==> src/rtl/alu_result_stage.sv <==
// ALU result stage: 2-entry result FIFO toward writeback,
// architectural flag register and condition evaluation.
module alu_result_stage #(
  parameter int DEPTH = 2
) (
  input  logic        clk,
  input  logic        rst,
  input  logic        flush,
  input  logic        in_valid,
  output logic        in_ready,
  input  logic [4:0]  in_op,
  input  logic [31:0] in_res,
  input  logic        in_o,
  input  logic        in_s,
  input  logic        in_c,
  input  logic [3:0]  in_rd,
  input  logic        in_wen,
  output logic        out_valid,
  input  logic        out_ready,
  output logic [31:0] out_res,
  output logic [3:0]  out_rd,
  output logic        out_wen,
  output logic [3:0]  flags,
  input  logic [3:0]  cond,
  output logic        cond_true
);

  typedef struct packed {
    logic [31:0] res;
    logic [3:0]  rd;
    logic        wen;
  } ent_t;

  localparam logic [1:0] FULL = 2'(DEPTH);

  ent_t       head_q, head_d;
  ent_t       tail_q, tail_d;
  logic [1:0] cnt_q, cnt_d;
  logic [3:0] flg_q, flg_d;

  logic push, pop;
  logic z_new;
  logic is_arith, is_shift, is_logic;
  ent_t new_ent;

  // Handshakes: in_ready depends on registered count only.
  always_comb begin
    in_ready  = (cnt_q < FULL);
    out_valid = (cnt_q != 2'd0);
    push      = in_valid & in_ready;
    pop       = out_valid & out_ready;
  end

  // Incoming entry and opcode classification.
  always_comb begin
    new_ent.res = in_res;
    new_ent.rd  = in_rd;
    new_ent.wen = in_wen;
    z_new       = (in_res == 32'd0);
    is_logic    = in_op[4];
    is_shift    = (in_op == 5'b01000) ||
                  (in_op == 5'b01001);
    is_arith    = (in_op == 5'b00000) ||
                  (in_op == 5'b00001) ||
                  (in_op == 5'b00011) ||
                  (in_op == 5'b00100) ||
                  (in_op == 5'b00101) ||
                  (in_op == 5'b00110);
  end

  // FIFO next state; head always holds the oldest entry.
  always_comb begin
    cnt_d  = cnt_q;
    head_d = head_q;
    tail_d = tail_q;
    if (flush) begin
      cnt_d  = 2'd0;
      head_d = '0;
      tail_d = '0;
    end else if (push && pop) begin
      head_d = new_ent;
    end else if (push) begin
      if (cnt_q == 2'd0) head_d = new_ent;
      else               tail_d = new_ent;
      cnt_d = cnt_q + 2'd1;
    end else if (pop) begin
      head_d = tail_q;
      tail_d = '0;
      cnt_d  = cnt_q - 2'd1;
    end
  end

  // Flags {O,S,C,Z} follow accepted, non-flushed pushes.
  always_comb begin
    flg_d = flg_q;
    if (push && !flush) begin
      unique case (1'b1)
        is_arith: flg_d = {in_o, in_s, in_c, z_new};
        is_shift: flg_d = {1'b0, in_res[31], in_c, z_new};
        is_logic: flg_d = {flg_q[3], in_res[31],
                           flg_q[1], z_new};
        default:  flg_d = flg_q;
      endcase
    end
  end

  // State registers with synchronous reset.
  always_ff @(posedge clk) begin
    if (rst) begin
      cnt_q  <= 2'd0;
      head_q <= '0;
      tail_q <= '0;
      flg_q  <= 4'b0000;
    end else begin
      cnt_q  <= cnt_d;
      head_q <= head_d;
      tail_q <= tail_d;
      flg_q  <= flg_d;
    end
  end

  // Head fields, forced to zero when nothing is valid.
  always_comb begin
    out_res = out_valid ? head_q.res : 32'd0;
    out_rd  = out_valid ? head_q.rd  : 4'd0;
    out_wen = out_valid & head_q.wen;
    flags   = flg_q;
  end

  // Condition evaluation against registered flags.
  always_comb begin
    logic fo, fs, fc, fz;
    {fo, fs, fc, fz} = flg_q;
    cond_true = 1'b0;
    case (cond)
      4'd0:    cond_true = 1'b1;
      4'd1:    cond_true = fz;
      4'd2:    cond_true = !fz;
      4'd3:    cond_true = fc;
      4'd4:    cond_true = !fc;
      4'd5:    cond_true = fs;
      4'd6:    cond_true = !fs;
      4'd7:    cond_true = fo;
      4'd8:    cond_true = !fo;
      4'd9:    cond_true = (fs == fo);
      4'd10:   cond_true = (fs != fo);
      4'd11:   cond_true = !fz && (fs == fo);
      4'd12:   cond_true = fz || (fs != fo);
      default: cond_true = 1'b0;
    endcase
  end

endmodule

==> config.mk <==
export PLATFORM = asap7
export DESIGN_NAME = alu_result_stage
export DESIGN_NICKNAME = d
export VERILOG_FILES = /design/src/rtl/alu_result_stage.sv
export SDC_FILE = /design/constraint.sdc
export NUM_CORES = 1
export LEC_CHECK = 0
export BUFFER_PORTS_ARGS = -buffer_cell BUFx4_ASAP7_75t_R
export CAP_MARGIN = 5
export CORE_MARGIN = 2
export CORE_UTILIZATION = 50
export CORNER = BC
export DETAILED_ROUTE_END_ITERATION = 12
export PLACE_DENSITY = 0.82
export SLEW_MARGIN = 5
export SYNTH_ARGS = -nofsm -noshare
export SYNTH_HDL_FRONTEND = slang
export SYNTH_SLANG_ARGS = --single-unit
==> constraint.sdc <==
# times in ps, capacitances in fF
create_clock -name clk -period 170 [get_ports clk]
set_input_delay 34 -clock clk [delete_from_list [all_inputs] [get_ports clk]]
set_output_delay 34 -clock clk [all_outputs]
set_load 3 [all_outputs]
==> impl_results.md, run 1 <==
- Status: complete, but fails checks
- Failing checks: setup timing
- CTS tree: built
- FF-to-FF path depth: 9
- Area grow syn2layout: 43.4%
- Design Area, Final: 87.3 um^2
- RR Endpoint: head_q[32]
- Bufs and invs on worst path: 1
- RD Place Congestion: 0.539
- Max stage delay on crit path: 43 ps
- Fin util: 73.8%
- Clock latency on the worst-skew pair: 47 ps
- Combined area of all synthesized cells: 60.9 um^2
- Area after DPL: 74.3 um^2
- Critical path peak fanout: 4
- Iteration-0 DRC Markers: 125
- Post-route clock period utilization: 143%
- Largest net degree at the start of global routing: 39
- Crit path depth: 6
- Hold Startpoint: flush
- DIE HEIGHT: 15.0 um
- Max Freq: 4.12 GHz
- Core ar.: 118 um^2
- Yosys warnings: 1
- Distinct cell type count after synthesis: 25
- Congestion Overflow GR: 0
- DR vias: 5227
- First drt pass iteration count: 4
- Sequential area share after synthesis: 38.3%
- Max-cap viol count: 0
- Die Width: 15.0 um
- Top FF cell, synth: DFFHQNx1
- Fin cells: 730
- Share of post-route cells with drive strength above 1: 53.2%
- Routed wl M4: 180 um
- Setup_tns: -3252 ps
- Dpl ws: -25.7 ps
- Num CTS Buffers: 9
- Final net count: 699
- Tot GR Track Use: 7.87%
- Tightest Pin Transition: 82.5 ps
- Root Buffer: BUFx4
- Clock skew: 2.40 ps
- Wire length on M3: 821 um
- PnR Total Power: 1.66 mW
- Port Buffers: 97
- Syn_nets: 560
- H-tree levels: 3
- Worst Setup SP: flags[2]
- Antenna cell count: 0
- CP Launch Type: flip-flop
- Lkg Pwr: 66.5 nW
- Max-slew violation count: 0
- Worst r2r src: cnt_q[1]
- Clock sink count: 80
- Maximum vdd ir drop: 12.5 mV
- DRT Wirelength: 1600 um
- Cells after Synth: 506
- Crit Path Category: reg2out
- Io pins: 98
- Pwr dens: 19000 nW/um^2
- Row cnt: 40
- CP Capture Type: primary output
- Most frequent cells in the layout: DFFHQNx1, BUFx4, BUFx6f
- Hpwl dp: 1010 um
- Flop2flop setup slack: -28 ps
- First-pass GRT wire length: 2340 um
- Vias in the first global route: 4698
- Slowest-stage cell, CP: DFFHQNx1
- Die ar.: 226 um^2
- Routed Antenna Nets: 0
- Setup Viol. Count Final: 121
- Syn avg cell area: 0.120 um^2
- DRC errors left: 0
- Async set-reset flop share out of synthesis: 0%
- Initial core utilization: 51.4%
- Hold WS: 6.56 ps
- Fin crit period: 242 ps
- Critical path's top delay family: flip-flops
- HP Class: in2reg
- Final worst setup slack: -72.5 ps
- Clk slew on worst S/H paths: 18 ps
- Last element of the critical path: cond_true
- Clock Tree Buf Depth: 2
- M2 WL: 523 um
- Post-Place Cells: 679
- Most common cell after layout, fill and taps aside: DFFHQNx1
- Yosys reg bits: 80
- CP Cell Sequence: XNOR2x2 > AND4x1 > AO21x1 > OR3x1 > AO221x1 > BUFx4f
- Req. time, crit path: 136 ps
- Normalized max-slew margin: 74.2%
- Drt wl/cell: 2.19 um
- Crit path arrival time: 208 ps
- RSZ-0062 raised after global routing: yes
- Avg Vias per Cell: 7.16
- Final hold vios: 0
final cells by class:
class | count | area [um^2]
sequential | 80 | 23.4
multi-input combinational | 333 | 35.9
clock inverter | 1 | 0.0729
inverter | 52 | 2.36
fill | 547 | 31.1
clock buffer | 15 | 1.76
timing repair buffer | 169 | 21.5
tap | 80 | 2.33
power by group:
group          internal [mW]  switching, mW
registers              0.742         0.0256
clock network          0.251          0.242
logic                  0.227          0.175
worst min-delay path by stage:
stage | end | slack (ps) | cells after the start
after detailed placement | flags[0] | 48 | 2
after CTS | cnt_q[0] | 4 | 3
after global placement | flags[0] | 48 | 2
after floorplan | flags[0] | 29 | 1
after global routing | cnt_q[0] | 4 | 3
final | cnt_q[0] | 7 | 3
state kept, by name (all words and copies together), names as in the netlist:
signal	count
head_q	37
cnt_q	2
flags	4
tail_q	37
what timing repair did:
item                       in CTS  in global routing
setup endpoints to repair     106                120
cloned                          8                  8
pin swaps                      23                 12
hold buffers                    1                  0
setup buffers                  13                 10
resized for setup             161                 46
hold endpoints to repair        1                  0
kinds of logic (layout without fill, tap and decap cells):
group | Yosys count | count (layout) | share of synthesized area [%]
xor+xnor | 2 | 2 | 0.527
simple gates | 193 | 197 | 28.4
buf+inv | 97 | 237 | 9.24
compound gates | 134 | 134 | 23.5
flops | 80 | 80 | 38.3
layer usage:
| layer | GRT usage (%) | part of all wire [%] | vias to the layer above |
|---|---|---|---|
| M5 | 3.03 | 4.4 | 0 |
| M4 | 3.15 | 11 | 71 |
| M6 | 0 | 0 | 0 |
| M7 | 0 | 0 | - |
| M3 | 16.6 | 51 | 414 |
| M2 | 15.5 | 33 | 2707 |
| M1 | - | - | 2035 |
cells in the mapped netlist (2+ instances only):
cell	n	share of area, %
OR5x1	3	0.57
AND3x1	41	5.9
AOI21x1	3	0.57
DFFHQNx1	80	38
BUFx2	41	4.9
OA21x2	5	0.84
OR3x1	2	0.29
OR4x1	7	1.2
BUFx3	4	0.57
AO32x1	38	7.3
OA211x2	41	7.9
INVx1	51	3.7
NOR2x1	43	6.2
OR2x2	4	0.57
NOR3x1	2	0.53
AND2x2	43	6.2
NAND2x1	45	6.5
AO21x1	45	6.5
XNOR2x2	2	0.53
worst register-to-register path: stages (launching register included):
cell      delay, ps
DFFHQNx2         45
BUFx3            15
BUFx6f           13
AND3x1           20
AOI21x1          10
BUFx3            20
BUFx12f          19
BUFx12f          19
NAND2x1           9
OA211x2          21
Power figures use the tool's default switching activity.
==> run 2: changes to the inputs <==
--- a/config.mk
+++ b/config.mk
@@ -5,13 +5,14 @@
 export SDC_FILE = /design/constraint.sdc
 export NUM_CORES = 1
 export LEC_CHECK = 0
+export ABC_AREA = 1
 export BUFFER_PORTS_ARGS = -buffer_cell BUFx4_ASAP7_75t_R
 export CAP_MARGIN = 5
 export CORE_MARGIN = 2
-export CORE_UTILIZATION = 50
+export CORE_UTILIZATION = 52
 export CORNER = BC
 export DETAILED_ROUTE_END_ITERATION = 12
-export PLACE_DENSITY = 0.82
+export PLACE_DENSITY = 0.83
 export SLEW_MARGIN = 5
 export SYNTH_ARGS = -nofsm -noshare
 export SYNTH_HDL_FRONTEND = slang
==> run 2 against run 1 <==
The flow still finishes with violations (setup timing). Setup slack improved by 19 ps. First-iteration DRC count decreased by 42%. Critical endpoint unchanged. Via count increased by 9.7%. Global-route usage increased by 0.44 points. Critical path type unchanged. Flip-flop and latch count unchanged.
==> impl_results.md, run 2 <==
- Area grow syn2layout: 42.5%
- Syn_nets: 634 (+13%)
- Yosys reg bits: 80 (unchanged)
- Tightest Pin Transition: 45.5 ps (-37.0 ps)
- Avg Vias per Cell: 6.98 (-2.5%)
- Design Area, Final: 99.6 um^2 (+14%)
- Sequential area share after synthesis: 33.4% (-4.9 points)
- Synth top cells by count: AOI21x1, DFFHQNx1, NOR2x1
- Row cnt: 42 (+5.0%)
- Clock sink count: 80 (unchanged)
- First drt pass iteration count: 4 (unchanged)
- Crit path arrival time: 190 ps (-19 ps)
- Routed wl M4: 212 um (+18%)
- Root Buffer: BUFx4
- Num CTS Buffers: 9 (unchanged)
- Cells after Synth: 580 (+15%)
- Most frequent cell after synthesis: AOI21x1
- WHS Path Cells: 3 (unchanged)
- CTS tree: built
- Dpl ws: -4.73 ps (+21.0 ps)
- Io pins: 98 (unchanged)
- CP Capture Type: primary output
- Clock latency on the worst-skew pair: 48 ps (about the same)
- Distinct cell type count after synthesis: 25 (unchanged)
- Worst r2r src: cnt_q[1]
- RR Endpoint: head_q[36]
- Area after DPL: 82.7 um^2 (+11%)
- Final net count: 787 (+13%)
- Clock skew: 2.94 ps (+0.543 ps)
- Post-Place Cells: 759 (+12%)
- Final worst setup slack: -53.8 ps (+18.6 ps)
- M2 WL: 593 um (+13%)
- Yosys top cell area share: 33.4% (-4.9 points)
- Top cells by area, synth: DFFHQNx1, AOI21x1, NOR2x1
- Vias in the first global route: 5280 (+12%)
- Port Buffers: 97 (unchanged)
- DIE HEIGHT: 15.6 um (+3.7%)
- Antenna cell count: 0 (unchanged)
- Pwr dens: 18600 nW/um^2 (-2.1%)
- Iteration-0 DRC Markers: 72 (-42%)
- H-tree levels: 3 (unchanged)
- Lkg Pwr: 72.7 nW (+9.4%)
- HP Class: in2reg
- Synth area leader: DFFHQNx1
- Die ar.: 243 um^2 (+7.5%)
- Failing checks: setup timing
- Crit Path Category: reg2out
- Syn avg cell area: 0.120 um^2 (+0.11%)
- Maximum vdd ir drop: 7.80 mV (-38%)
- Normalized max-slew margin: 85.8% (+12 points)
- Max-slew violation count: 0 (unchanged)
- Most frequent cells in the layout: AOI21x1, DFFHQNx1, BUFx6f
- Critical path peak fanout: 3 (-1)
- Fin cells: 822 (+13%)
- DR vias: 5736 (+9.7%)
- Top FF cell, synth: DFFHQNx1
- Req. time, crit path: 136 ps (about the same)
- Flop2flop setup slack: -37 ps (-9 ps)
- First-pass GRT wire length: 2670 um (+14%)
- Yosys warnings: 1 (unchanged)
- Hold WS: 8.91 ps (+2.35 ps)
- Setup_tns: -3381 ps (-128 ps)
- Combined area of all synthesized cells: 69.9 um^2 (+15%)
- Async set-reset flop share out of synthesis: 0% (unchanged)
- RD Place Congestion: 0.562 (+4.2%)
- Max-cap viol count: 0 (unchanged)
- Share of post-route cells with drive strength above 1: 44.7% (-8.5 points)
- Last element of the critical path: cond_true
- Fin crit period: 224 ps (-18.6 ps)
- Clock Tree Buf Depth: 2 (unchanged)
- Routed Antenna Nets: 0 (unchanged)
- Most common cell after layout, fill and taps aside: AOI21x1
- Fin util: 76.3% (+2.6 points)
- Hpwl dp: 1150 um (+14%)
- Post-route clock period utilization: 132% (-11 points)
- Congestion Overflow GR: 0 (unchanged)
- Initial core utilization: 53.6% (+2.1 points)
- Wire length on M3: 990 um (+21%)
- CP Launch Type: flip-flop
- PnR Total Power: 1.86 mW (+12%)
- Tot GR Track Use: 8.31% (+0.44 points)
- Core ar.: 130 um^2 (+10%)
- Largest net degree at the start of global routing: 26 (-33%)
- Setup Viol. Count Final: 120 (-0.83%)
- Max Freq: 4.47 GHz (+8.3%)
- Worst Setup SP: flags[3]
- DRT Wirelength: 1880 um (+18%)
- DRC errors left: 0 (unchanged)
- FF-to-FF path depth: 9 (unchanged)
- Drt wl/cell: 2.28 um (+4.4%)
- Final hold vios: 0 (unchanged)
- Clk slew on worst S/H paths: 19 ps (+2 ps)
- Die Width: 15.6 um (+3.7%)
- Status: complete, but fails checks
- RSZ-0062 raised after global routing: yes
- Hold Startpoint: rst
-- run 2: cell count changes after synthesis, sizes merged, moves of 4 or more --
cell,before,now
OR2,4,0
AO32,38,0
OA211,41,0
NAND2,45,61
OAI21,0,43
XOR2,0,4
AND2,44,7
AOI21,3,85
OA21,5,37
NOR2,43,73
OR4,7,1
INV,52,59
-- run 2: area by class of cell --
type | count | area (um^2)
multi-input cells | 399 | 44.0
fillers | 504 | 30.9
repair buffers | 184 | 25.0
flip-flops and latches | 80 | 23.3
inverters | 59 | 2.87
well taps | 84 | 2.45
clock buffers | 13 | 1.66
clock inverters | 3 | 0.248
-- run 2: logic make-up (layout without fill, tap and decap cells) --
group,count (synthesis),in the layout,share of synthesized area (%)
AOI/OAI and AO/OA,209,209,32.4
and+or+nand+nor,182,185,23.2
buffers and inverters,104,259,9.91
DFF,80,80,33.4
xor gates and xnor gates,5,5,1.15
-- run 2: power breakdown --
part	leakage [nW]	internal, mW	switching, mW
Combinational	58.0	0.284	0.288
Sequential	13.2	0.741	0.0257
Clock	1.54	0.251	0.265
-- run 2: worst min-delay path by stage --
| stage | endpoint | slack [ps] |
|---|---|---|
| floorplan | cnt_q[1] | 41 |
| global placement | tail_q[5] | 43 |
| detailed placement | tail_q[18] | 44 |
| CTS | flags[1] | 8 |
| global route | flags[1] | 7 |
| finish | flags[1] | 9 |
-- run 2: what timing repair did --
action	in CTS	in global routing
setup endpoints to repair	54	123
hold buffers	0	0
pin swaps	10	32
gates resized for setup	190	76
gates cloned	13	14
setup buffers	14	15
hold endpoints to repair	0	0
-- run 2: routing by layer --
layer  global-route usage [%]  share of wire, %  vias to the layer above
M1                          -                 -                     2201
M2                       17.2                32                     3091
M3                       17.3                53                      375
M4                       3.13                11                       69
M5                       2.67               4.3                        0
M6                          0                 0                        0
M7                          0                 0                        -
-- run 2: critical path, cell delays in order, from the launching register on --
cell and delay [ps]:
DFFHQNx1 43, XOR2x2 32, INVx1 7, AO21x1 16, NOR2x1 8, NOR2x1 10
NAND2x1 9, BUFx4f 15
==> run 3: changes to the inputs <==
--- a/config.mk
+++ b/config.mk
@@ -8,9 +8,10 @@
 export ABC_AREA = 1
 export BUFFER_PORTS_ARGS = -buffer_cell BUFx4_ASAP7_75t_R
 export CAP_MARGIN = 5
-export CORE_MARGIN = 2
+export CORE_MARGIN = 1
 export CORE_UTILIZATION = 52
 export CORNER = BC
+export CTS_CLUSTER_SIZE = 20
 export DETAILED_ROUTE_END_ITERATION = 12
 export PLACE_DENSITY = 0.83
 export SLEW_MARGIN = 5
==> run 3 against run 2 <==
Clock power rose by 3%. Power rose by 0.85%. Global-route usage grew 2.5 points. First-iteration DRC count decreased by 14%. Critical endpoint unchanged. Clock skew grew 0.44 ps. The flow still finishes with violations (setup timing). Count of clock-buffer cells in the layout decreased by 3. Routed wire length is 5.1% higher. Cell count rose by 1.1%. Final area up 2.0%. Hold slack worse by 1.6 ps. Die area is 24% lower.
==> impl_results.md, run 3 (synthesized netlist as in run 2, its figures left out) <==
- Core ar.: 131 um^2 (+0.47%)
- Max stage delay on crit path: 44 ps (about the same)
- RD Place Congestion: 0.536 (-4.7%)
- Max Freq: 4.43 GHz (-0.73%)
- M2 WL: 610 um (+2.9%)
- Wire length on M3: 1080 um (+8.6%)
- Io pins: 98 (unchanged)
- Most common cell after layout, fill and taps aside: AOI21x1
- Largest net degree at the start of global routing: 37 (+42%)
- Row cnt: 42 (unchanged)
- Max-cap viol count: 0 (unchanged)
- Avg Vias per Cell: 7.25 (+3.9%)
- Worst r2r src: cnt_q[1]
- Fin cells: 831 (+1.1%)
- Die ar.: 185 um^2 (-24%)
- Lkg Pwr: 76.8 nW (+5.6%)
- Register area: 23.3 um^2 (unchanged)
- Clock latency on the worst-skew pair: 50 ps (+2 ps)
- Hold Startpoint: rst
- Failing checks: setup timing
- First-pass GRT wire length: 2510 um (-5.7%)
- Setup Viol. Count Final: 121 (+0.83%)
- Final net count: 796 (+1.1%)
- DRC errors left: 0 (unchanged)
- Share of total power in combinational logic: 30.6% (-0.2 points)
- Routed Antenna Nets: 0 (unchanged)
- Req. time, crit path: 136 ps (about the same)
- Final worst setup slack: -55.5 ps (-1.64 ps)
- Congestion Overflow GR: 0 (unchanged)
- Port Buffers: 97 (unchanged)
- Dpl ws: -3.41 ps (+1.32 ps)
- Crit Path Category: reg2out
- Critical path peak fanout: 3 (unchanged)
- Maximum vdd ir drop: 7.96 mV (+2.1%)
- Vias in the first global route: 5306 (+0.49%)
- DR vias: 6025 (+5.0%)
- CP Launch Type: flip-flop
- HP Class: in2reg
- Initial core utilization: 53.3% (-0.25 points)
- Post-route clock period utilization: 133% (+0.97 points)
- Root Buffer: BUFx4
- Tot GR Track Use: 10.8% (+2.5 points)
- Clock skew: 3.38 ps (+0.436 ps)
- CP Capture Type: primary output
- Area occupied by multi-input gates: 43.6 um^2 (-0.90%)
- Clk network pwr share: 28.4% (+0.6 points)
- P_sw: 0.608 mW (+5.1%)
- Worst Setup SP: flags[2]
- Slowest-stage cell, CP: DFFHQNx1
- Area grow syn2layout: 45.3%
- RSZ-0062 raised after global routing: yes
- Status: complete, but fails checks
- CP Cell Sequence: XOR2x2 > INVx1 > AO21x1 > NOR2x1 > NOR2x1 > NAND2x1 > BUFx4f
- Clock sink count: 80 (unchanged)
- Routed wl M4: 213 um (+0.47%)
- Pwr dens: 18400 nW/um^2 (-1.1%)
- CP most frequent cell: NOR2x1
- Die Width: 13.6 um (-13%)
- Clk slew on worst S/H paths: 21 ps (about the same)
- Max-slew violation count: 0 (unchanged)
- Final hold vios: 0 (unchanged)
- First drt pass iteration count: 4 (unchanged)
- Drt wl/cell: 2.37 um (+4.0%)
- Internal power: 1.26 mW (-1.1%)
- Hold WS: 7.36 ps (-1.55 ps)
- Fin util: 77.5% (+1.2 points)
- Normalized max-slew margin: 81.1% (-4.6 points)
- H-tree levels: 3 (unchanged)
- PnR Total Power: 1.87 mW (+0.85%)
- Post-Place Cells: 760 (+0.13%)
- Hpwl dp: 1070 um (-6.6%)
- Crit path arrival time: 191 ps (+2 ps)
- Antenna cell count: 0 (unchanged)
- CTS tree: built
- Num CTS Buffers: 9 (unchanged)
- Tightest Pin Transition: 60.4 ps (+14.8 ps)
- Switching Fraction: 32.5% (+1.3 points)
- Iteration-0 DRC Markers: 62 (-14%)
- Fillers: 475 (-5.8%)
- DIE HEIGHT: 13.6 um (-13%)
- Register share of total power: 41.0% (-0.4 points)
- DRT Wirelength: 1970 um (+5.1%)
- Most frequent cells in the layout: AOI21x1, DFFHQNx1, BUFx6f
- Clock Tree Buf Depth: 2 (unchanged)
- Fin crit period: 225 ps (+1.64 ps)
- Share of post-route cells with drive strength above 1: 43.5% (-1.2 points)
run 3: worst paths after layout:
| path | depth (start not counted) | end | slack (ps) |
|---|---|---|---|
| max | 7 | cond_true | -55 |
| min | 3 | flags[1] | 7 |
| max reg2reg | 10 | tail_q[35] | -33 |
| min reg2reg | 3 | tail_q[8] | 44 |
run 3: critical path, delay by kind of cell, from the launching register on:
| kind | cells | cell delay (ps) |
|---|---|---|
| buffers and inverters | 2 | 22 |
| AO/OA/AOI/OAI | 1 | 17 |
| XOR/XNOR | 1 | 32 |
| flip-flops | 1 | 44 |
| AND/OR/NAND/NOR | 3 | 27 |
run 3: cell type report:
cell class / count / share of cell area [%]
tap: 84 / 2.41
inverter: 59 / 2.74
sequential: 80 / 23.0
clock inverter: 6 / 0.775
clock buffer: 10 / 1.34
timing repair buffer: 194 / 26.8
multi-input combinational: 398 / 42.9
run 3: power groups by stage:
stage                     clock network, mW  logic (mW)  registers [mW]
final                                 0.532       0.573           0.767
after global routing                  0.546       0.585           0.768
after CTS                             0.525       0.489           0.765
after detailed placement                  0       0.403           0.789
after global placement                    0       0.398           0.789
after floorplan                           0       0.308           0.787
run 3: per-stage QoR:
step	area [um^2]	TNS, ps
3_3_place_gp	83.0	-16.1
6_report	102	-3098
4_1_cts	94.4	-2596
3_5_place_dp	83.0	-107
5_1_grt	102	-3520
2_1_floorplan	70.1	-20.0
run 3: metal layers:
| layer | track usage (%) | up-vias | part of all wire, % |
|---|---|---|---|
| M7 | 0 | - | 0 |
| M6 | 0 | 0 | 0 |
| M2 | 22.5 | 3223 | 31 |
| M4 | 2.86 | 86 | 11 |
| M1 | - | 2218 | - |
| M3 | 23.5 | 498 | 55 |
| M5 | 3.24 | 0 | 3.7 |
run 3: repair_timing:
item,in CTS,in global routing
pin swaps,18,29
hold buffers,1,0
resized for setup,161,91
cloned,11,19
hold endpoints to repair,3,0
endpoints found under the setup margin,80,123
setup buffers,18,16
